`src/rtl/fetch_pkg.sv`:
```
// Shared types and default sizes for the instruction fetch stage.
package fetch_pkg;

  localparam int ADDR_W_DEF     = 32;
  localparam int INST_W_DEF     = 32;
  localparam int FIFO_DEPTH_DEF = 4;

  typedef enum logic [1:0] {
    IDLE  = 2'd0,
    RUN   = 2'd1,
    FLUSH = 2'd2
  } fetch_state_t;

  typedef struct packed {
    logic [ADDR_W_DEF-1:0] pc;
    logic [INST_W_DEF-1:0] inst;
  } fetch_entry_t;

endpackage

```
`src/rtl/fetch_if.sv`:
```
// Fetch-stage bus bundle: imem request/response, redirect, and decode handoff.
interface fetch_if import fetch_pkg::*; #(
  parameter int ADDR_W = ADDR_W_DEF,
  parameter int INST_W = INST_W_DEF
);
  logic              imem_req_valid;
  logic              imem_req_ready;
  logic [ADDR_W-1:0] imem_req_addr;
  logic              imem_rsp_valid;
  logic [INST_W-1:0] imem_rsp_data;
  logic              redirect_valid;
  logic [ADDR_W-1:0] redirect_pc;
  logic              inst_valid;
  logic              inst_ready;
  logic [INST_W-1:0] inst_data;
  logic [ADDR_W-1:0] inst_pc;

  modport master (
    output imem_req_valid, imem_req_addr, inst_valid, inst_data, inst_pc,
    input  imem_req_ready, imem_rsp_valid, imem_rsp_data, redirect_valid, redirect_pc, inst_ready
  );

  modport slave (
    input  imem_req_valid, imem_req_addr, inst_valid, inst_data, inst_pc,
    output imem_req_ready, imem_rsp_valid, imem_rsp_data, redirect_valid, redirect_pc, inst_ready
  );
endinterface

```
`src/rtl/fetch_fifo.sv`:
```
// Synchronous FIFO with flush; storage is left unreset, only pointers and count are reset.
module fetch_fifo #(
  parameter int DEPTH = 4,
  parameter int WIDTH = 32
) (
  input  logic                       clk,
  input  logic                       rst_n,
  input  logic                       push,
  input  logic [WIDTH-1:0]           push_data,
  input  logic                       pop,
  input  logic                       flush,
  output logic [WIDTH-1:0]           head,
  output logic                       full,
  output logic                       empty,
  output logic [$clog2(DEPTH):0]     count
);
  localparam int PTR_W = $clog2(DEPTH);
  localparam int CNT_W = PTR_W + 1;

  logic [WIDTH-1:0] mem [DEPTH];
  logic [PTR_W-1:0] wr_ptr;
  logic [PTR_W-1:0] rd_ptr;
  logic             do_push;
  logic             do_pop;

  assign empty   = (count == '0);
  assign full    = (count == CNT_W'(DEPTH));
  assign do_pop  = pop && !empty;
  // A push into a full FIFO is legal when the head leaves in the same cycle.
  assign do_push = push && (!full || do_pop);
  assign head    = mem[rd_ptr];

  always_ff @(posedge clk or negedge rst_n) begin
    if (!rst_n) begin
      wr_ptr <= '0;
      rd_ptr <= '0;
      count  <= '0;
    end else if (flush) begin
      wr_ptr <= '0;
      rd_ptr <= '0;
      count  <= '0;
    end else begin
      if (do_push) wr_ptr <= wr_ptr + PTR_W'(1);
      if (do_pop)  rd_ptr <= rd_ptr + PTR_W'(1);
      count <= count + CNT_W'(do_push) - CNT_W'(do_pop);
    end
  end

  always_ff @(posedge clk) begin
    if (do_push) mem[wr_ptr] <= push_data;
  end
endmodule

```
`src/rtl/fetch_unit.sv`:
```
// Instruction fetch stage: PC, credit-limited imem requests, prefetch buffer, redirect flush.
// Optional FETCH_PERF_CNT_EN adds delivered/redirect counters (perf_fetched, perf_flushes).
module fetch_unit import fetch_pkg::*; #(
  parameter int              ADDR_W     = ADDR_W_DEF,
  parameter int              INST_W     = INST_W_DEF,
  parameter int              FIFO_DEPTH = FIFO_DEPTH_DEF,
  parameter logic [ADDR_W-1:0] RESET_PC = '0,
  parameter int              PC_STEP    = 4
) (
  input  logic        clk,
  input  logic        rst_n,
  fetch_if.master     bus
`ifdef FETCH_PERF_CNT_EN
  ,
  output logic [31:0] perf_fetched,
  output logic [31:0] perf_flushes
`endif
);
  localparam int CNT_W = $clog2(FIFO_DEPTH) + 1;
  localparam int ENT_W = ADDR_W + INST_W;

  fetch_state_t      state, state_nxt;
  logic [ADDR_W-1:0] pc;
  logic [CNT_W-1:0]  drop_cnt;
  logic [CNT_W-1:0]  fifo_cnt;
  logic [CNT_W-1:0]  inflight;
  logic [CNT_W-1:0]  inflight_nxt;
  logic [ADDR_W-1:0] rsp_pc;
  logic [ENT_W-1:0]  head;
  logic              fifo_empty;
  logic              credit;
  logic              req_hs;
  logic              deliver;
  logic              rsp_keep;
  logic              unused_flags;

  // Buffered words plus outstanding requests may never exceed the buffer depth.
  assign credit       = ({1'b0, fifo_cnt} + {1'b0, inflight}) < (CNT_W+1)'(FIFO_DEPTH);
  assign bus.imem_req_valid = (state == RUN) && credit;
  assign bus.imem_req_addr  = pc;
  assign req_hs       = bus.imem_req_valid && bus.imem_req_ready;
  assign deliver      = bus.inst_valid && bus.inst_ready;
  assign rsp_keep     = bus.imem_rsp_valid && (drop_cnt == '0) && !bus.redirect_valid;
  assign inflight_nxt = inflight + CNT_W'(req_hs) - CNT_W'(bus.imem_rsp_valid);

  logic pcq_full, pcq_empty, pf_full;
  assign unused_flags = &{1'b0, pcq_full, pcq_empty, pf_full};

  // PCs of outstanding requests; its occupancy is the in-flight count.
  fetch_fifo #(.DEPTH(FIFO_DEPTH), .WIDTH(ADDR_W)) u_pcq (
    .clk(clk), .rst_n(rst_n),
    .push(req_hs), .push_data(pc),
    .pop(bus.imem_rsp_valid), .flush(1'b0),
    .head(rsp_pc), .full(pcq_full), .empty(pcq_empty), .count(inflight)
  );

  fetch_fifo #(.DEPTH(FIFO_DEPTH), .WIDTH(ENT_W)) u_prefetch (
    .clk(clk), .rst_n(rst_n),
    .push(rsp_keep), .push_data({rsp_pc, bus.imem_rsp_data}),
    .pop(deliver), .flush(bus.redirect_valid),
    .head(head), .full(pf_full), .empty(fifo_empty), .count(fifo_cnt)
  );

  assign bus.inst_valid = !fifo_empty;
  assign bus.inst_data  = fifo_empty ? '0 : head[INST_W-1:0];
  assign bus.inst_pc    = fifo_empty ? '0 : head[ENT_W-1:INST_W];

  always_comb begin
    state_nxt = state;
    case (state)
      IDLE:  state_nxt = RUN;
      RUN:   if (bus.redirect_valid && (inflight_nxt != '0)) state_nxt = FLUSH;
      FLUSH: begin
        if (bus.redirect_valid)
          state_nxt = (inflight_nxt != '0) ? FLUSH : RUN;
        else if ((drop_cnt == '0) || ((drop_cnt == CNT_W'(1)) && bus.imem_rsp_valid))
          state_nxt = RUN;
      end
      default: state_nxt = IDLE;
    endcase
  end

  always_ff @(posedge clk or negedge rst_n) begin
    if (!rst_n) begin
      state    <= IDLE;
      pc       <= RESET_PC;
      drop_cnt <= '0;
    end else begin
      state <= state_nxt;
      if (bus.redirect_valid)  pc <= bus.redirect_pc;
      else if (req_hs)         pc <= pc + ADDR_W'(PC_STEP);
      // Everything still outstanding after a redirect belongs to the old path.
      if (bus.redirect_valid)
        drop_cnt <= inflight_nxt;
      else if (bus.imem_rsp_valid && (drop_cnt != '0))
        drop_cnt <= drop_cnt - CNT_W'(1);
    end
  end

`ifdef FETCH_PERF_CNT_EN
  always_ff @(posedge clk or negedge rst_n) begin
    if (!rst_n) begin
      perf_fetched <= '0;
      perf_flushes <= '0;
    end else begin
      if (deliver)            perf_fetched <= perf_fetched + 32'd1;
      if (bus.redirect_valid) perf_flushes <= perf_flushes + 32'd1;
    end
  end
`endif
endmodule

```
`src/flat_wrapper.sv`:
```
// flat-port wrapper written by rule: the top's interface ports become plain ports
module fetch_unit_flat import fetch_pkg::*;
#(
  parameter int              ADDR_W     = ADDR_W_DEF,
  parameter int              INST_W     = INST_W_DEF,
  parameter int              FIFO_DEPTH = FIFO_DEPTH_DEF,
  parameter logic [ADDR_W-1:0] RESET_PC = '0,
  parameter int              PC_STEP    = 4
)
  (clk, rst_n, bus_imem_req_valid, bus_imem_req_addr, bus_inst_valid, bus_inst_data, bus_inst_pc, bus_imem_req_ready, bus_imem_rsp_valid, bus_imem_rsp_data, bus_redirect_valid, bus_redirect_pc, bus_inst_ready);
  fetch_if #(.ADDR_W(ADDR_W), .INST_W(INST_W)) bus_i ();
  input  logic clk;
  input  logic rst_n;
  output wire logic [$bits(bus_i.imem_req_valid)-1:0] bus_imem_req_valid;
  output wire logic [$bits(bus_i.imem_req_addr)-1:0] bus_imem_req_addr;
  output wire logic [$bits(bus_i.inst_valid)-1:0] bus_inst_valid;
  output wire logic [$bits(bus_i.inst_data)-1:0] bus_inst_data;
  output wire logic [$bits(bus_i.inst_pc)-1:0] bus_inst_pc;
  input wire logic [$bits(bus_i.imem_req_ready)-1:0] bus_imem_req_ready;
  input wire logic [$bits(bus_i.imem_rsp_valid)-1:0] bus_imem_rsp_valid;
  input wire logic [$bits(bus_i.imem_rsp_data)-1:0] bus_imem_rsp_data;
  input wire logic [$bits(bus_i.redirect_valid)-1:0] bus_redirect_valid;
  input wire logic [$bits(bus_i.redirect_pc)-1:0] bus_redirect_pc;
  input wire logic [$bits(bus_i.inst_ready)-1:0] bus_inst_ready;
  assign bus_imem_req_valid = bus_i.imem_req_valid;
  assign bus_imem_req_addr = bus_i.imem_req_addr;
  assign bus_inst_valid = bus_i.inst_valid;
  assign bus_inst_data = bus_i.inst_data;
  assign bus_inst_pc = bus_i.inst_pc;
  assign bus_i.imem_req_ready = bus_imem_req_ready;
  assign bus_i.imem_rsp_valid = bus_imem_rsp_valid;
  assign bus_i.imem_rsp_data = bus_imem_rsp_data;
  assign bus_i.redirect_valid = bus_redirect_valid;
  assign bus_i.redirect_pc = bus_redirect_pc;
  assign bus_i.inst_ready = bus_inst_ready;
  fetch_unit #(.ADDR_W(ADDR_W), .INST_W(INST_W), .FIFO_DEPTH(FIFO_DEPTH), .RESET_PC(RESET_PC), .PC_STEP(PC_STEP)) u_core (.clk(clk), .rst_n(rst_n), .bus(bus_i));
endmodule
```
`config.mk`:
```
export PLATFORM = asap7
export DESIGN_NAME = fetch_unit_flat
export DESIGN_NICKNAME = d
export VERILOG_FILES = /design/src/rtl/fetch_pkg.sv /design/src/rtl/fetch_if.sv /design/src/rtl/fetch_fifo.sv /design/src/rtl/fetch_unit.sv /design/src/flat_wrapper.sv
export SDC_FILE = /design/constraint.sdc
export NUM_CORES = 1
export LEC_CHECK = 0
export ABC_AREA = 1
export BUFFER_PORTS_ARGS = -buffer_cell BUFx2_ASAP7_75t_R
export CAP_MARGIN = 20
export CORE_UTILIZATION = 50
export CORNER = WC
export DETAILED_ROUTE_END_ITERATION = 8
export PLACE_DENSITY = 0.66
export SLEW_MARGIN = 10
export SYNTH_ARGS = -nofsm -noshare
export SYNTH_HDL_FRONTEND = slang
export SYNTH_SLANG_ARGS = --single-unit
```
`constraint.sdc`:
```
# times in ps, capacitances in fF
create_clock -name clk -period 750 [get_ports clk]
set_input_delay 0 -clock clk [delete_from_list [all_inputs] [get_ports clk]]
set_output_delay 0 -clock clk [all_outputs]
set_load 1 [all_outputs]
```
# --- After elaboration in Yosys (flattened, before gate mapping) ---
# Memories as Yosys holds them, arrays and structs flattened.
# Index checks and enable logic that the tools add are counted.
op_classes:
  n_lt_le_gt_ge: 1
  n_addsub: 13
  reduce_logical: 31
  n_eq_ne: 7
  n_mux: 20
op_table:
  columns: ["cell", "count"]
  rows:
  - ["$mux 32", 4]
  - ["$add 32x3->32 const B", 1]
  - ["$mux 2", 8]
  - ["$logic_and 1x1->1", 12]
  - ["$add 3x1->3", 3]
  - ["$logic_not 3->1", 3]
  - ["$mux 3", 3]
  - ["$sub 3x1->3", 3]
  - ["$add 2x1->2 const B", 4]
  - ["$reduce_bool 2->1", 4]
  - ["$eq 3x3->1 const B", 2]
  - ["$pmux 2 s3", 1]
  - ["$reduce_bool 3->1", 2]
  - ["$logic_not 1->1", 5]
  - ["$add 3x3->4", 1]
  - ["$lt 4x3->1 const B", 1]
  - ["$mux 1", 4]
  - ["$eq 3x1->1 const B", 1]
  - ["$logic_or 1x1->1", 3]
  - ["$ne 3x2->1 const B", 1]
  - ["$sub 3x1->3 const B", 1]
  - ["$eq 2x1->1 const B", 1]
  - ["$eq 2x2->1 const B", 1]
  - ["$logic_not 2->1", 1]
  - ["other kinds (2)", 2]
totals:
  inputBits: 70
  wordCells: 83
  ramBits: 384
  register_bits: 51
  out_inout_bits: 98
  n_memories: 2
memory_table:
  columns: ["memory", "words", "word_bits", "rd", "rd_ports_with_merged_regs", "wr", "line", "text"]
  rows:
  - ["u_core.u_prefetch.mem", 4, 64, 1, 0, 1, "fetch_fifo.sv:20", "logic [WIDTH-1:0] mem [DEPTH];"]
  - ["u_core.u_pcq.mem", 4, 32, 1, 0, 1, "fetch_fifo.sv:20", null]

# --- Depth between registers and ports, before layout ---
# Gate-level depths: netlist of run 1.
depth:
  ltp_word: 10
  ltp_mapped: 15
  mapped_depth_nobuf: 15

# --- Modules after synthesis ---
# From an unflattened synthesis of run 1, not the netlist that was laid out.
hier_totals:
  cells_unflattened: 2252
  hier_area_um2: 309.956
modules_own_cells:
  columns: ["module", "seq_area_each_um2", "instances", "area_each_um2", "cells_per_inst"]
  rows:
  - ["fetch_fifo at u_core.u_prefetch", 77.303, 1, 175.587, 1236]
  - ["fetch_fifo at u_core.u_pcq", 39.978, 1, 89.069, 640]
  - ["fetch_unit", 14.026, 1, 45.300, 376]

# --- Worst setup path before layout of run 1 ---
# Ideal clock, no wire load.
synth_timing:
  kind: "register -> register"
  startpoint: "register u_core.u_prefetch.count[1]"
  endpoint: "register u_core.state[0]"
  stages_incl_launch_ff: 15
  t_required_ps: 714.2
  arrival_ps: 619.8
  setup_time_ps: 35.8
  setup_slack_ps: 94.4
  path_buffers: 0
  synth_period_minus_slack_ps: 655.6
  path_cell_list: "DFFASRHQNx1 > NAND2x1 > AOI21x1 > NAND3x2 > NOR2x1 > OAI21x1 > INVx1 > FAx1 > INVx1 > FAx1 > NOR2x1 > INVx1 > OAI21x1 > AOI21x1 > NOR2x1"
synth_via:
  elab_chain_cells: 10
  elab_cells_between_ends: 13
  cone_classes: "3 x add/sub; 1 x order compare; 1 x eq/ne; 3 x mux; 5 x reduce/logical"
synth_lines:
  columns: ["element", "line", "text"]
  rows:
  - ["start, declared", "fetch_fifo.sv:15", "output logic [$clog2(DEPTH):0] count"]
  - ["start signal, assigned", "fetch_fifo.sv:45", "count <= count + CNT_W'(do_push) - CNT_W'(do_pop);"]
  - ["$add 3x3->4 *", "fetch_unit.sv:38", "assign credit = ({1'b0, fifo_cnt} + {1'b0, inflight}) < (CNT_W+1)'(FIFO_DEPTH);"]
  - ["$lt 4x3->1 *", "fetch_unit.sv:38", null]
  - ["$logic_and 1x1->1 *", "fetch_unit.sv:39", "assign bus.imem_req_valid = (state == RUN) && credit;"]
  - ["$logic_and 1x1->1 *", "fetch_unit.sv:41", "assign req_hs = bus.imem_req_valid && bus.imem_req_ready;"]
  - ["$add 3x1->3 *", "fetch_unit.sv:44", "assign inflight_nxt = inflight + CNT_W'(req_hs) - CNT_W'(bus.imem_rsp_valid);"]
  - ["$sub 3x1->3 *", "fetch_unit.sv:44", null]
  - ["$reduce_bool 3->1 *", "fetch_unit.sv:72, fetch_unit.sv:75", null]
  - ["$mux 2 or $logic_and 1x1->1 (tied branches)", "fetch_unit.sv:75, fetch_unit.sv:72", null]
  - ["$mux 2 or $ne 2x2->1 (tied branches)", null, null]
  - ["$pmux 2 s3 or $reduce_and 2->1 (tied branches)", null, null]
  - ["end signal, assigned", "fetch_unit.sv:89", "state <= state_nxt;"]
  - ["end, declared", "fetch_unit.sv:22", "fetch_state_t state, state_nxt;"]
# Mark *: on every way between the ends. The rest lies on a longest branch, timed or not.
# A chain may end at the register's enable or synchronous reset.

# --- Final worst setup path of run 1 ---
layout_timing:
  startpoint: "register u_core.u_prefetch.rd_ptr[0]"
  endpoint: "output bus_inst_data[16]"
layout_via:
  elab_chain_cells: 2
layout_lines:
  columns: ["element", "line", "text"]
  rows:
  - ["start, declared", "fetch_fifo.sv:22", "logic [PTR_W-1:0] rd_ptr;"]
  - ["start signal, assigned", "fetch_fifo.sv:44", "if (do_pop) rd_ptr <= rd_ptr + PTR_W'(1);"]
  - ["$mem_v2 4x64", null, null]
  - ["$mux 32", "fetch_unit.sv:65", "assign bus.inst_data = fifo_empty ? '0 : head[INST_W-1:0];"]
  - ["end, declared", "flat_wrapper.sv:17", "output wire logic [$bits(bus_i.inst_data)-1:0] bus_inst_data;"]
# No other way between the ends.

==> parameters.txt, run 1 <==
Parameter                              Value

Status
  Result of the run ... finished, final reports clean

Placement
  Port bufs ... 167
  Gpl congestion ... 0.547
  Detailed placer's ending HPWL ... 3670 um

Floorplanning
  Number of top-level pins ... 168
  Height of the chip ... 26.3 um
  Area of the die ... 694 um2
  Core Rows ... 89
  Total core area ... 584 um2
  Initial Util ... 50.8%
  Width of the chip ... 26.3 um

Worst hold path
  Hold depth ... 6
  Startpoint of the lowest-slack hold path ... bus_imem_rsp_data[30]
  Type of the tightest min-delay check ... in -> reg
  Hold Path Sink ... u_core.u_prefetch.mem[0][30]

Worst setup path
  Worst setup path category ... reg -> out
  Setup crit end kind ... primary output
  Destination of the worst register-to-register timing path ... u_core.bus.imem_req_addr[29]
  Worst Reg-to-Reg Cells ... 12
  Launch instance of the worst register-to-register path ... u_core.state[0]
  Worst-path fanout max ... 75
  Signal arrival time at the worst endpoint ... 707 ps
  Startpoint type of the worst setup path ... flop
  Register-to-register setup slack ... 75 ps
  Data required time at the worst endpoint ... 750 ps

Power and ir drop
  Switching power ... 768 uW
  Leakage component of the power ... 4.11 uW
  Peak supply drop ... 2.86 mV
  Cell-internal power ... 1520 uW
  Proportion of power drawn by flip-flops and latches ... 38.8%
  Switch share ... 33.5%
  Proportion of power drawn by combinational gates ... 42.3%
  Power per unit of standard cell area ... 6720 nW/um2
  Power share of the clock group ... 18.9%

STA
  Highest Clock Rate ... 1.41 GHz
  Maximum clock skew at final layout ... 15.3 ps
  RSZ-0062 raised after global routing ... no
  Worst hold margin ... 7.21 ps
  Max-Slew Margin vs Limit ... 16.6%
  Final-report hold violation count ... 0
  Fraction of the cycle the final worst path needs ... 94.3%
  Count of final setup violators ... 0
  Time the final worst path needs with I/O delays and setup ... 707 ps
  Fin. max-slew vios ... 0
  Setup TNS ... 0 ps
  Transition time of the tightest slew-check pin ... 267 ps

Final layout
  Area added between synthesis and finish ... 15.2%
  Share of layout cells above drive strength 1 ... 31.4%
  Final net count ... 2815
  Most common cell after layout, fill and taps aside ... AO21x1_ASAP7_75t_R
  Antenna diode count ... 0
  Most frequent cells in the layout ... 594 x AO21x1_ASAP7_75t_R, 526 x BUFx2_ASAP7_75t_R, 384 x DFFHQNx1_ASAP7_75t_R

Global routing
  Number of global-route vias before repair ... 19.6k
  Wire length of the first global-routing pass ... 9830 um
  Pin count of the biggest net entering global routing ... 88
  Global route total overflow ... 0
  GRT Total Usage ... 10.5%

Detailed routing
  Remaining design rule violation count ... 0
  Routed M3 length ... 3010 um
  Count of TritonRoute iterations in the first routing pass ... 4
  Aggregate routed wire length ... 6140 um
  Post-route antenna net violation count ... 0
  Uppermost layer routed ... M5
  Routed M4 length ... 503 um
  Detail-routed via count per cell ... 7.15
  Total routed wire length on the M2 layer ... 2530 um
  WL per Instance ... 2.09 um
  Number of violations reported at the end of detailed-routing iteration 0 ... 485
  Via count ... 21.0k

Synth
  Combined area of all synthesized cells ... 296 um2
  Share of flip-flops with an asynchronous set or reset ... 11.7%
  Synthesized netlist cell count ... 2300
  Number of register bits inferred by synthesis ... 435
  Number of distinct library cell variants in the gate-level netlist after synthesis ... 40
  Sequential cell area fraction in the yosys report ... 44.3%
  Ys Warns ... 1
  Top FF cell, synth ... DFFHQNx1_ASAP7_75t_R
  Avg Inst Size Synth ... 0.129 um2

Clock network
  Worst-case clock buffer depth ... 3
  CTS Buf Count ... 26
  Clock insertion delay at the later pin of the skew report ... 140 ps
  Clock-pin slew on the worst setup and hold paths ... 25 ps
  Clock net sink count ... 435
  Clock tree from TritonCTS ... done
  Root Driver ... BUFx8_ASAP7_75t_R
  Post CTS Setup Buffer Count ... 0
  H-tree depth reported by CTS ... 1

Job
  Max cap viols ... 0
cell type report:
cell class / instances / area [um2]
fill: 2911 / 243
multi-input combinational: 1482 / 141
sequential: 435 / 131
timing repair buffer: 545 / 40.8
clock buffer: 41 / 10.8
inverter: 201 / 9.05
tap: 178 / 5.19
tie: 51 / 2.23
clock inverter: 7 / 0.860
state kept, by name, indices dropped and copies added (netlist names):
signal                    count
u_core.u_prefetch.rd_ptr      2
u_core.u_pcq.wr_ptr           2
u_core.bus.imem_req_addr     32
u_core.drop_cnt               3
u_core.u_prefetch.mem       256
u_core.state                  2
u_core.u_pcq.count            3
u_core.u_prefetch.count       3
u_core.u_pcq.mem            128
u_core.u_pcq.rd_ptr           2
u_core.u_prefetch.wr_ptr      2
power groups by stage:
stage,sequential [uW],clock (uW),combinational (uW)
6_report,891,433,971
2_1_floorplan,886,0,772
3_5_place_dp,909,0,929
5_1_grt,899,455,1030
3_3_place_gp,907,0,922
4_1_cts,891,439,976
cell usage after synthesis (all sizes together), types with 2 or more instances:
library cell	number	area, um2
OR3	7	0.612
BUF	181	14.9
OA211	4	0.467
AO22	13	1.71
NAND3	2	0.452
NOR3	2	0.452
AND2	91	7.96
INV	201	8.94
AND5	2	0.233
XOR2	25	4.01
AO221	6	0.875
OAI21	23	2.68
OA21	133	13.6
FA	3	0.612
AND4	4	0.408
AOI22	9	1.31
AOI21	137	16.0
DFFHQN	384	112
AND3	12	1.18
NAND2	184	16.3
AO21	594	52.0
DFFASRHQN	51	19.3
NOR2	227	19.9
worst max-delay path: stages (launching register included):
cell	delay (ps)
DFFASRHQNx1_ASAP7_75t_R	172
INVx4_ASAP7_75t_R	137
BUFx2_ASAP7_75t_R	93
AO21x1_ASAP7_75t_R	44
AO21x1_ASAP7_75t_R	36
AOI21x1_ASAP7_75t_R	21
BUFx2_ASAP7_75t_R	42
cells by family (layout without fill, tap and decap cells):
family          after synthesis  count (layout)  share of synthesized area, %
compound gates              921             921                          30.0
simple gates                532             532                          16.1
flops                       435             435                          44.3
buf+inv                     382             794                          8.04
xor+xnor                     26              26                          1.41
fa+ha+maj                     3               3                         0.207
other cells                   1              51                        0.0148
stage by stage:
stage | utilization, % | total power (uW) | worst slack [ps] | instances | area, um2
after floorplan | - | 1660 | 94.4 | 2350 | 299
after global placement | 52.2 | 1830 | 88.1 | 2549 | 305
after detailed placement | 52.2 | 1840 | 76.4 | 2549 | 305
after CTS | 58.4 | 2310 | 21.7 | 2938 | 341
after global routing | 58.5 | 2380 | 16.6 | 2940 | 341
final | 58.5 | 2290 | 42.6 | 2940 | 341
metal layers:
| layer | GRT usage, % | vias to the layer above |
|---|---|---|
| M1 | - | 8362 |
| M2 | 25.9 | 11600 |
| M3 | 21.8 | 948 |
| M4 | 1.90 | 119 |
| M5 | 1.37 | 0 |
| M6 | 0 | 0 |
| M7 | 0 | - |
worst max-delay path by stage:
| stage | startpoint | end | slack [ps] | cells after the start |
|---|---|---|---|---|
| 2_1_floorplan | u_core.u_prefetch.count[1] | u_core.state[0] | 94 | 14 |
| 3_3_place_gp | u_core.u_prefetch.count[1] | u_core.state[0] | 88 | 14 |
| 3_5_place_dp | u_core.u_prefetch.count[1] | u_core.state[0] | 76 | 14 |
| 4_1_cts | u_core.u_prefetch.count[1] | bus_inst_pc[16] | 22 | 5 |
| 5_1_grt | u_core.u_prefetch.rd_ptr[0] | bus_inst_data[10] | 17 | 6 |
| 6_report | u_core.u_prefetch.rd_ptr[0] | bus_inst_data[16] | 43 | 6 |
repair_timing:
| action | 4_1_cts | 5_1_grt |
|---|---|---|
| gates resized for setup | 0 | 1 |
| hold endpoints to repair | 202 | 2 |
| endpoints found under the setup margin | 0 | 1 |
| hold buffers | 341 | 2 |
Power figures use the tool's default switching activity.
==> run 2: changes to the inputs <==
Settings changed: CORE_ASPECT_RATIO set to 0.8.
==> parameters.txt, run 2 (same netlist as run 1, synthesis figures left out) <==
Parameter                              Value

Detailed routing
  Routed M4 length ... 502 um (-0.20%)
  Number of violations reported at the end of detailed-routing iteration 0 ... 412 (-15%)
  Remaining design rule violation count ... 0 (unchanged)
  Count of TritonRoute iterations in the first routing pass ... 4 (unchanged)
  Aggregate routed wire length ... 6360 um (+3.6%)
  Detail-routed via count per cell ... 7.15 (about the same)
  Total routed wire length on the M2 layer ... 2620 um (+3.5%)
  Routed M3 length ... 3040 um (+0.86%)
  WL per Instance ... 2.16 um (+3.2%)
  Uppermost layer routed ... M5
  Post-route antenna net violation count ... 0 (unchanged)
  Via count ... 21.1k (+0.32%)

Worst setup path
  Worst setup path category ... reg -> out
  Most frequent cell on the critical path ... AO21x1_ASAP7_75t_R
  Worst Path Buf+Inv ... 3 (unchanged)
  Logic depth of the worst setup path including buffers ... 6 (unchanged)
  Register-to-register setup slack ... 74 ps (about the same)
  Ordered cell list for the critical path ... INVx4 -> BUFx5 -> AO21x1 -> AO21x1 -> AOI21x1 -> BUFx2
  Setup crit end kind ... primary output
  Launch instance of the worst register-to-register path ... u_core.u_prefetch.count[1]
  Cell with the biggest individual delay on the critical path ... DFFASRHQNx1_ASAP7_75t_R
  Worst Reg-to-Reg Cells ... 14 (+2)
  Startpoint type of the worst setup path ... flop
  Dominant delay contributor by cell family on the critical path ... buffers and inverters
  Peak per-stage delay on the critical path ... 158 ps (-14 ps)
  CP Launch Point ... u_core.u_prefetch.rd_ptr[0]
  Worst-path fanout max ... 53 (-29%)
  Signal arrival time at the worst endpoint ... 690 ps (-18 ps)
  Destination of the worst register-to-register timing path ... u_core.state[0]
  Data required time at the worst endpoint ... 750 ps (about the same)
  Worst setup path endpoint ... bus_inst_pc[11]

Floorplanning
  Number of top-level pins ... 168 (unchanged)
  Area of the die ... 695 um2 (about the same)
  Total core area ... 587 um2 (+0.47%)
  Initial Util ... 50.5% (-0.24 points)
  Height of the chip ... 23.8 um (-9.8%)
  Width of the chip ... 29.2 um (+11%)
  Core Rows ... 80 (-10%)

Final layout
  Final net count ... 2805 (-0.36%)
  Sequential cell area ... 131 um2 (unchanged)
  Final design area excluding fillers ... 340 um2 (-0.35%)
  Area added between synthesis and finish ... 14.8%
  Number of inserted filler cells in the final layout ... 3006 (+3.3%)
  Most common cell after layout, fill and taps aside ... AO21x1_ASAP7_75t_R
  Area occupied by multi-input gates ... 141 um2 (unchanged)
  Antenna diode count ... 0 (unchanged)
  Share of layout cells above drive strength 1 ... 31.1% (-0.30 points)
  Largest register by flop count ... u_core.u_prefetch.mem
  Number of flip-flops in the largest register ... 256 (unchanged)
  Most frequent cells in the layout ... 594 x AO21x1_ASAP7_75t_R, 514 x BUFx2_ASAP7_75t_R, 384 x DFFHQNx1_ASAP7_75t_R

STA
  Highest Clock Rate ... 1.45 GHz (+2.6%)
  Fin. max-slew vios ... 0 (unchanged)
  Transition time of the tightest slew-check pin ... 276 ps (+9.25 ps)
  Worst Setup Slack, final ... 60.5 ps (+17.9 ps)
  Maximum clock skew at final layout ... 13.9 ps (-1.34 ps)
  Setup TNS ... 0 ps (unchanged)
  RSZ-0062 raised after global routing ... no
  Max-Slew Margin vs Limit ... 13.7% (-2.9 points)
  Fraction of the cycle the final worst path needs ... 91.9% (-2.4 points)
  Count of final setup violators ... 0 (unchanged)
  Final-report hold violation count ... 0 (unchanged)
  Time the final worst path needs with I/O delays and setup ... 690 ps (-17.9 ps)

Worst hold path
  Hold depth ... 6 (unchanged)
  Type of the tightest min-delay check ... in -> reg

Clock network
  Clock net sink count ... 435 (unchanged)
  Worst-case clock buffer depth ... 3 (unchanged)
  Clock tree from TritonCTS ... done
  H-tree depth reported by CTS ... 1 (unchanged)
  CTS Buf Count ... 24 (-7.7%)
  Clock-pin slew on the worst setup and hold paths ... 25 ps (about the same)
  Total of hold buffers inserted after clock tree synthesis ... 325 (-4.7%)
  Post CTS Setup Buffer Count ... 0 (unchanged)
  Clock insertion delay at the later pin of the skew report ... 137 ps (-3 ps)
  Root Driver ... BUFx8_ASAP7_75t_R
  Resize count post-CTS ... 0 (unchanged)

Global routing
  Wire length of the first global-routing pass ... 10100 um (+2.2%)
  Pin count of the biggest net entering global routing ... 84 (-4.5%)
  Global route total overflow ... 0 (unchanged)
  Number of global-route vias before repair ... 20.2k (+3.2%)
  GRT Total Usage ... 10.9% (+0.37 points)

Placement
  DP Area ... 306 um2 (+0.44%)
  Detailed placer's ending HPWL ... 4040 um (+9.9%)
  Port bufs ... 167 (unchanged)
  Dpl ws ... 76.8 ps (+0.322 ps)
  Gpl congestion ... 0.547 (+0.15%)

Power and ir drop
  Leakage component of the power ... 4.09 uW (-0.65%)
  Power per unit of standard cell area ... 6670 nW/um2 (-0.68%)
  Peak supply drop ... 3.45 mV (+21%)

Job
  Max cap viols ... 0 (unchanged)

Status
  Result of the run ... finished, final reports clean
## run 2: cell count changes in the layout (fill, tap and decap cells not counted), sizes merged
cell / before / now
CKINVDC: 1 / 0
BUF: 586 / 576
INV: 207 / 206
## run 2: how the worst min path moves through the flow
| stage | start | endpoint | slack, ps |
|---|---|---|---|
| after floorplan | rst_n | u_core.bus.imem_req_addr[0] | -28 |
| after global placement | bus_redirect_pc[22] | u_core.bus.imem_req_addr[22] | 34 |
| after detailed placement | bus_redirect_pc[22] | u_core.bus.imem_req_addr[22] | 33 |
| after CTS | bus_imem_rsp_data[5] | u_core.u_prefetch.mem[2][5] | 0.8 |
| after global routing | bus_imem_rsp_data[28] | u_core.u_prefetch.mem[2][28] | 0.6 |
| final | bus_imem_rsp_data[6] | u_core.u_prefetch.mem[2][6] | 6 |
## run 2: layout make-up
cell class,count,area share [%]
Clock inverter,5,0.141
Tie cell,51,0.656
Timing Repair Buffer,537,11.8
Multi-Input combinational cell,1482,41.5
Sequential cell,435,38.6
Tap cell,201,1.72
Inverter,201,2.66
Clock buffer,39,2.89
## run 2: through the flow
step           power, uW  hold WS [ps]  instances  util (%)
2_1_floorplan       1660         -28.2       2350         -
3_3_place_gp        1840          34.4       2581      52.2
3_5_place_dp        1850          33.0       2581      52.2
4_1_cts             2280         0.756       2950      58.0
5_1_grt             2360         0.583       2951      58.0
6_report            2270          5.92       2951      58.0
## run 2: layer usage
metal / vias up / global-route usage, %
M7: - / 0
M6: 0 / 0
M5: 0 / 1.96
M4: 176 / 1.73
M3: 989 / 22.2
M2: 11600 / 27.1
M1: 8341 / -
## run 2: where the power goes
| group | switching (uW) | internal (uW) |
|---|---|---|
| Sequential | 98.2 | 793 |
| Clock | 186 | 216 |
| Combinational | 486 | 488 |
| Total | 770 | 1500 |
## run 2: worst reg2reg max path, stage by stage, from the launching register on
cell,delay (ps)
DFFASRHQNx1_ASAP7_75t_R,128
NOR2x1_ASAP7_75t_R,37
AOI21x1_ASAP7_75t_R,40
AND2x2_ASAP7_75t_R,49
AOI21x1_ASAP7_75t_R,30
OAI21x1_ASAP7_75t_R,40
INVx1_ASAP7_75t_R,28
FAx1_ASAP7_75t_R,35
INVx1_ASAP7_75t_R,30
FAx1_ASAP7_75t_R,102
NOR2x1_ASAP7_75t_R,38
INVx1_ASAP7_75t_R,21
OAI21x1_ASAP7_75t_R,28
AOI21x1_ASAP7_75t_R,22
NOR2x1_ASAP7_75t_R,20
==> run 3: changes to the inputs <==
Settings changed: ABC_AREA 1 to unset.
==> parameters.txt, run 3 <==
Parameter                              Value

Status
  Result of the run ... finished, final reports clean

Global routing
  Pin count of the biggest net entering global routing ... 73 (-13%)
  GRT Total Usage ... 10.2% (-0.72 points)
  Wire length of the first global-routing pass ... 9770 um (-2.9%)
  Number of global-route vias before repair ... 19.6k (-2.8%)
  Global route total overflow ... 0 (unchanged)

Floorplanning
  Initial Util ... 50.6% (+0.10 points)
  Width of the chip ... 29.6 um (+1.4%)
  Core Rows ... 81 (+1.3%)
  Area of the die ... 714 um2 (+2.8%)
  Height of the chip ... 24.1 um (+1.4%)
  Total core area ... 603 um2 (+2.9%)
  Number of top-level pins ... 168 (unchanged)

Final layout
  Largest register by flop count ... u_core.u_prefetch.mem
  Number of inserted filler cells in the final layout ... 3081 (+2.5%)
  Number of flip-flops in the largest register ... 256 (unchanged)
  Final net count ... 2869 (+2.3%)
  Area added between synthesis and finish ... 14.3%
  Share of layout cells above drive strength 1 ... 43.7% (+13 points)
  Most frequent cells in the layout ... 515 x BUFx2_ASAP7_75t_R, 493 x NAND2x1_ASAP7_75t_R, 391 x OA21x2_ASAP7_75t_R
  Antenna diode count ... 0 (unchanged)
  Most common cell after layout, fill and taps aside ... BUFx2_ASAP7_75t_R
  Non-filler cells, final ... 3017 (+2.2%)

Synth
  Top post-synthesis cells by count ... 493 x NAND2x1_ASAP7_75t_R, 391 x OA21x2_ASAP7_75t_R, 384 x DFFHQNx1_ASAP7_75t_R, 247 x INVx1_ASAP7_75t_R, 169 x OA211x2_ASAP7_75t_R
  Ys Warns ... 1 (unchanged)
  Cell types occupying the most area after synthesis ... DFFHQNx1_ASAP7_75t_R 37%, NAND2x1_ASAP7_75t_R 14%, OA21x2_ASAP7_75t_R 13%
  Compound-cell area share of the yosys netlist ... 25.9% (-4.1 points)
  Synthesized netlist cell count ... 2366 (+2.9%)
  Simple-Gate Fraction of Synth Area ... 21.2% (+5.2 points)
  Post-synthesis adder-cell area fraction ... 0.243% (+0.037 points)
  Number of distinct library cell variants in the gate-level netlist after synthesis ... 38 (-5.0%)
  Share of flip-flops with an asynchronous set or reset ... 11.7% (unchanged)
  Sequential cell area fraction in the yosys report ... 43.0% (-1.3 points)
  Combined area of all synthesized cells ... 306 um2 (+3.1%)
  Combinational family with the most area after synthesis ... compound AO/OA/AOI/OAI gates
  Avg Inst Size Synth ... 0.129 um2 (+0.19%)
  Share of the synthesized netlist area taken by xor and xnor gates ... 1.31% (-0.094 points)
  Top FF cell, synth ... DFFHQNx1_ASAP7_75t_R
  Cell accounting for the most synthesized area ... DFFHQNx1_ASAP7_75t_R
  Number of register bits inferred by synthesis ... 435 (unchanged)
  Most instantiated library cell after synthesis ... NAND2x1_ASAP7_75t_R
  Top-area cell type share of the netlist area ... 36.7% (-1.1 points)

Worst setup path
  Worst setup path category ... reg -> reg
  Register-to-register setup slack ... 26 ps (-48 ps)
  Worst-path fanout max ... 5 (-91%)
  CP Launch Point ... u_core.state[1]
  Destination of the worst register-to-register timing path ... u_core.state[1]
  Ordered cell list for the critical path ... INVx1 -> OR5x1 -> OA21x2 -> OA21x2 -> FAx1 -> INVx1 -> FAx1 -> INVx1 -> AND3x1 -> OA211x2 -> OR5x1 -> NAND3x1
  Peak per-stage delay on the critical path ... 106 ps (-51 ps)
  Setup crit end kind ... flop
  Startpoint type of the worst setup path ... flop
  Worst setup path endpoint ... u_core.state[1]
  Worst Reg-to-Reg Cells ... 12 (-2)
  Signal arrival time at the worst endpoint ... 833 ps (+143 ps)
  Most frequent cell on the critical path ... INVx1_ASAP7_75t_R
  Launch instance of the worst register-to-register path ... u_core.state[1]
  Data required time at the worst endpoint ... 859 ps (+109 ps)
  Cell with the biggest individual delay on the critical path ... DFFASRHQNx1_ASAP7_75t_R

Detailed routing
  Aggregate routed wire length ... 6090 um (-4.3%)
  Total routed wire length on the M2 layer ... 2710 um (+3.4%)
  Via count ... 21.5k (+2.0%)
  Number of violations reported at the end of detailed-routing iteration 0 ... 331 (-20%)
  Detail-routed via count per cell ... 7.13 (-0.20%)
  Count of TritonRoute iterations in the first routing pass ... 4 (unchanged)
  Routed M3 length ... 2800 um (-8.0%)
  Routed M4 length ... 447 um (-11%)
  Remaining design rule violation count ... 0 (unchanged)
  WL per Instance ... 2.02 um (-6.4%)
  Post-route antenna net violation count ... 0 (unchanged)

Clock network
  CTS Buf Count ... 25 (+4.2%)
  Root Driver ... BUFx8_ASAP7_75t_R
  Post CTS Setup Buffer Count ... 0 (unchanged)
  H-tree depth reported by CTS ... 1 (unchanged)
  Clock net sink count ... 435 (unchanged)
  Clock insertion delay at the later pin of the skew report ... 138 ps (about the same)
  Clock-pin slew on the worst setup and hold paths ... 26 ps (about the same)
  Clock tree from TritonCTS ... done
  Worst-case clock buffer depth ... 3 (unchanged)

Placement
  Port bufs ... 167 (unchanged)
  Cell total after placement ... 2652 (+2.8%)
  Detailed placer's ending HPWL ... 3760 um (-6.8%)
  Gpl congestion ... 0.542 (-1.1%)

STA
  RSZ-0062 raised after global routing ... no
  Highest Clock Rate ... 1.38 GHz (-4.8%)
  Fraction of the cycle the final worst path needs ... 96.5% (+4.6 points)
  Transition time of the tightest slew-check pin ... 256 ps (-20.5 ps)
  Final-report hold violation count ... 0 (unchanged)
  Fin. max-slew vios ... 0 (unchanged)
  Maximum clock skew at final layout ... 15.7 ps (+1.78 ps)
  Count of final setup violators ... 0 (unchanged)
  Worst hold margin ... 7.28 ps (+1.36 ps)
  Max-Slew Margin vs Limit ... 20.1% (+6.4 points)
  Time the final worst path needs with I/O delays and setup ... 724 ps (+34.4 ps)

Job
  Max cap viols ... 0 (unchanged)

Power and ir drop
  Total power ... 2380 uW (+4.9%)
  Leakage component of the power ... 4.11 uW (+0.48%)
  Power per unit of standard cell area ... 6820 nW/um2 (+2.2%)
  Peak supply drop ... 2.59 mV (-25%)

Worst hold path
  Type of the tightest min-delay check ... in -> reg
## run 3: cell count changes after synthesis, sizes merged, moves of 58 or more
| cell | previous run | this run |
|---|---|---|
| AND2 | 91 | 33 |
| OA211 | 4 | 169 |
| NAND2 | 184 | 493 |
| AOI21 | 137 | 3 |
| OA21 | 133 | 391 |
| AO21 | 594 | 153 |
| NOR2 | 227 | 106 |
## run 3: final cells by class
type	instances	area, um2	share of cell area, %
Clock buffer	34	9.17	2.63
Multi-Input combinational cell	1500	149	42.5
Inverter	248	10.9	3.13
Tie cell	51	2.23	0.639
Tap cell	203	5.92	1.69
Sequential cell	435	131	37.6
Timing Repair Buffer	535	39.9	11.4
Clock inverter	11	1.25	0.359
## run 3: worst max-delay path, delay by kind of cell (launching register included)
kind	cells	cell delay, ps
AO/OA/AOI/OAI	3	156
adder cells (fa/ha/maj)	2	101
buffers and inverters	3	104
flip-flops	1	106
AND/OR/NAND/NOR	4	226
## run 3: cell families (layout without fill, tap and decap cells)
kind of cell,count (synthesis),after routing
flops,435,435
fa+ha+maj,4,4
other cells,1,51
simple gates,724,724
buf+inv,430,828
compound gates,747,747
xor+xnor,25,25
## run 3: worst min-delay path by stage
stage,endpoint,start,cells after the start
2_1_floorplan,u_core.bus.imem_req_addr[0],rst_n,0
3_3_place_gp,u_core.bus.imem_req_addr[24],bus_redirect_pc[24],3
3_5_place_dp,u_core.bus.imem_req_addr[24],bus_redirect_pc[24],3
4_1_cts,u_core.u_prefetch.mem[0][20],bus_imem_rsp_data[20],6
5_1_grt,u_core.u_prefetch.mem[2][31],bus_imem_rsp_data[31],6
6_report,u_core.u_prefetch.mem[2][25],bus_imem_rsp_data[25],6
## run 3: power breakdown
group | internal (uW) | switching, uW | leakage [uW] | total [uW]
registers | 815 | 124 | 1.37 | 940
clock network | 207 | 193 | 0.214 | 400
logic | 576 | 462 | 2.52 | 1040
## run 3: metrics by stage
step	instance area, um2	utilization (%)	worst slack [ps]	setup TNS (ps)
after floorplan	308	-	-22.5	-22.5
after global placement	316	52.3	34.9	0
after detailed placement	316	52.3	30.8	0
after CTS	349	57.9	24.3	0
after global routing	349	57.9	0.778	0
final	349	57.9	26.1	0
## run 3: routing by layer
metal  part of all wire, %  track usage [%]  vias to the layer above
M5                     2.2             1.42                        0
M4                     7.3             1.67                      133
M6                       0                0                        0
M3                      46             19.8                      996
M2                      44             26.9                    11800
M1                       -                -                     8575
M7                       0                0                        -
## run 3: timing repair
item / in CTS / in global routing
hold buffers: 320 / 0
gates resized for setup: 0 / 0
endpoints found under the hold margin: 210 / 0
endpoints found under the setup margin: 0 / 1
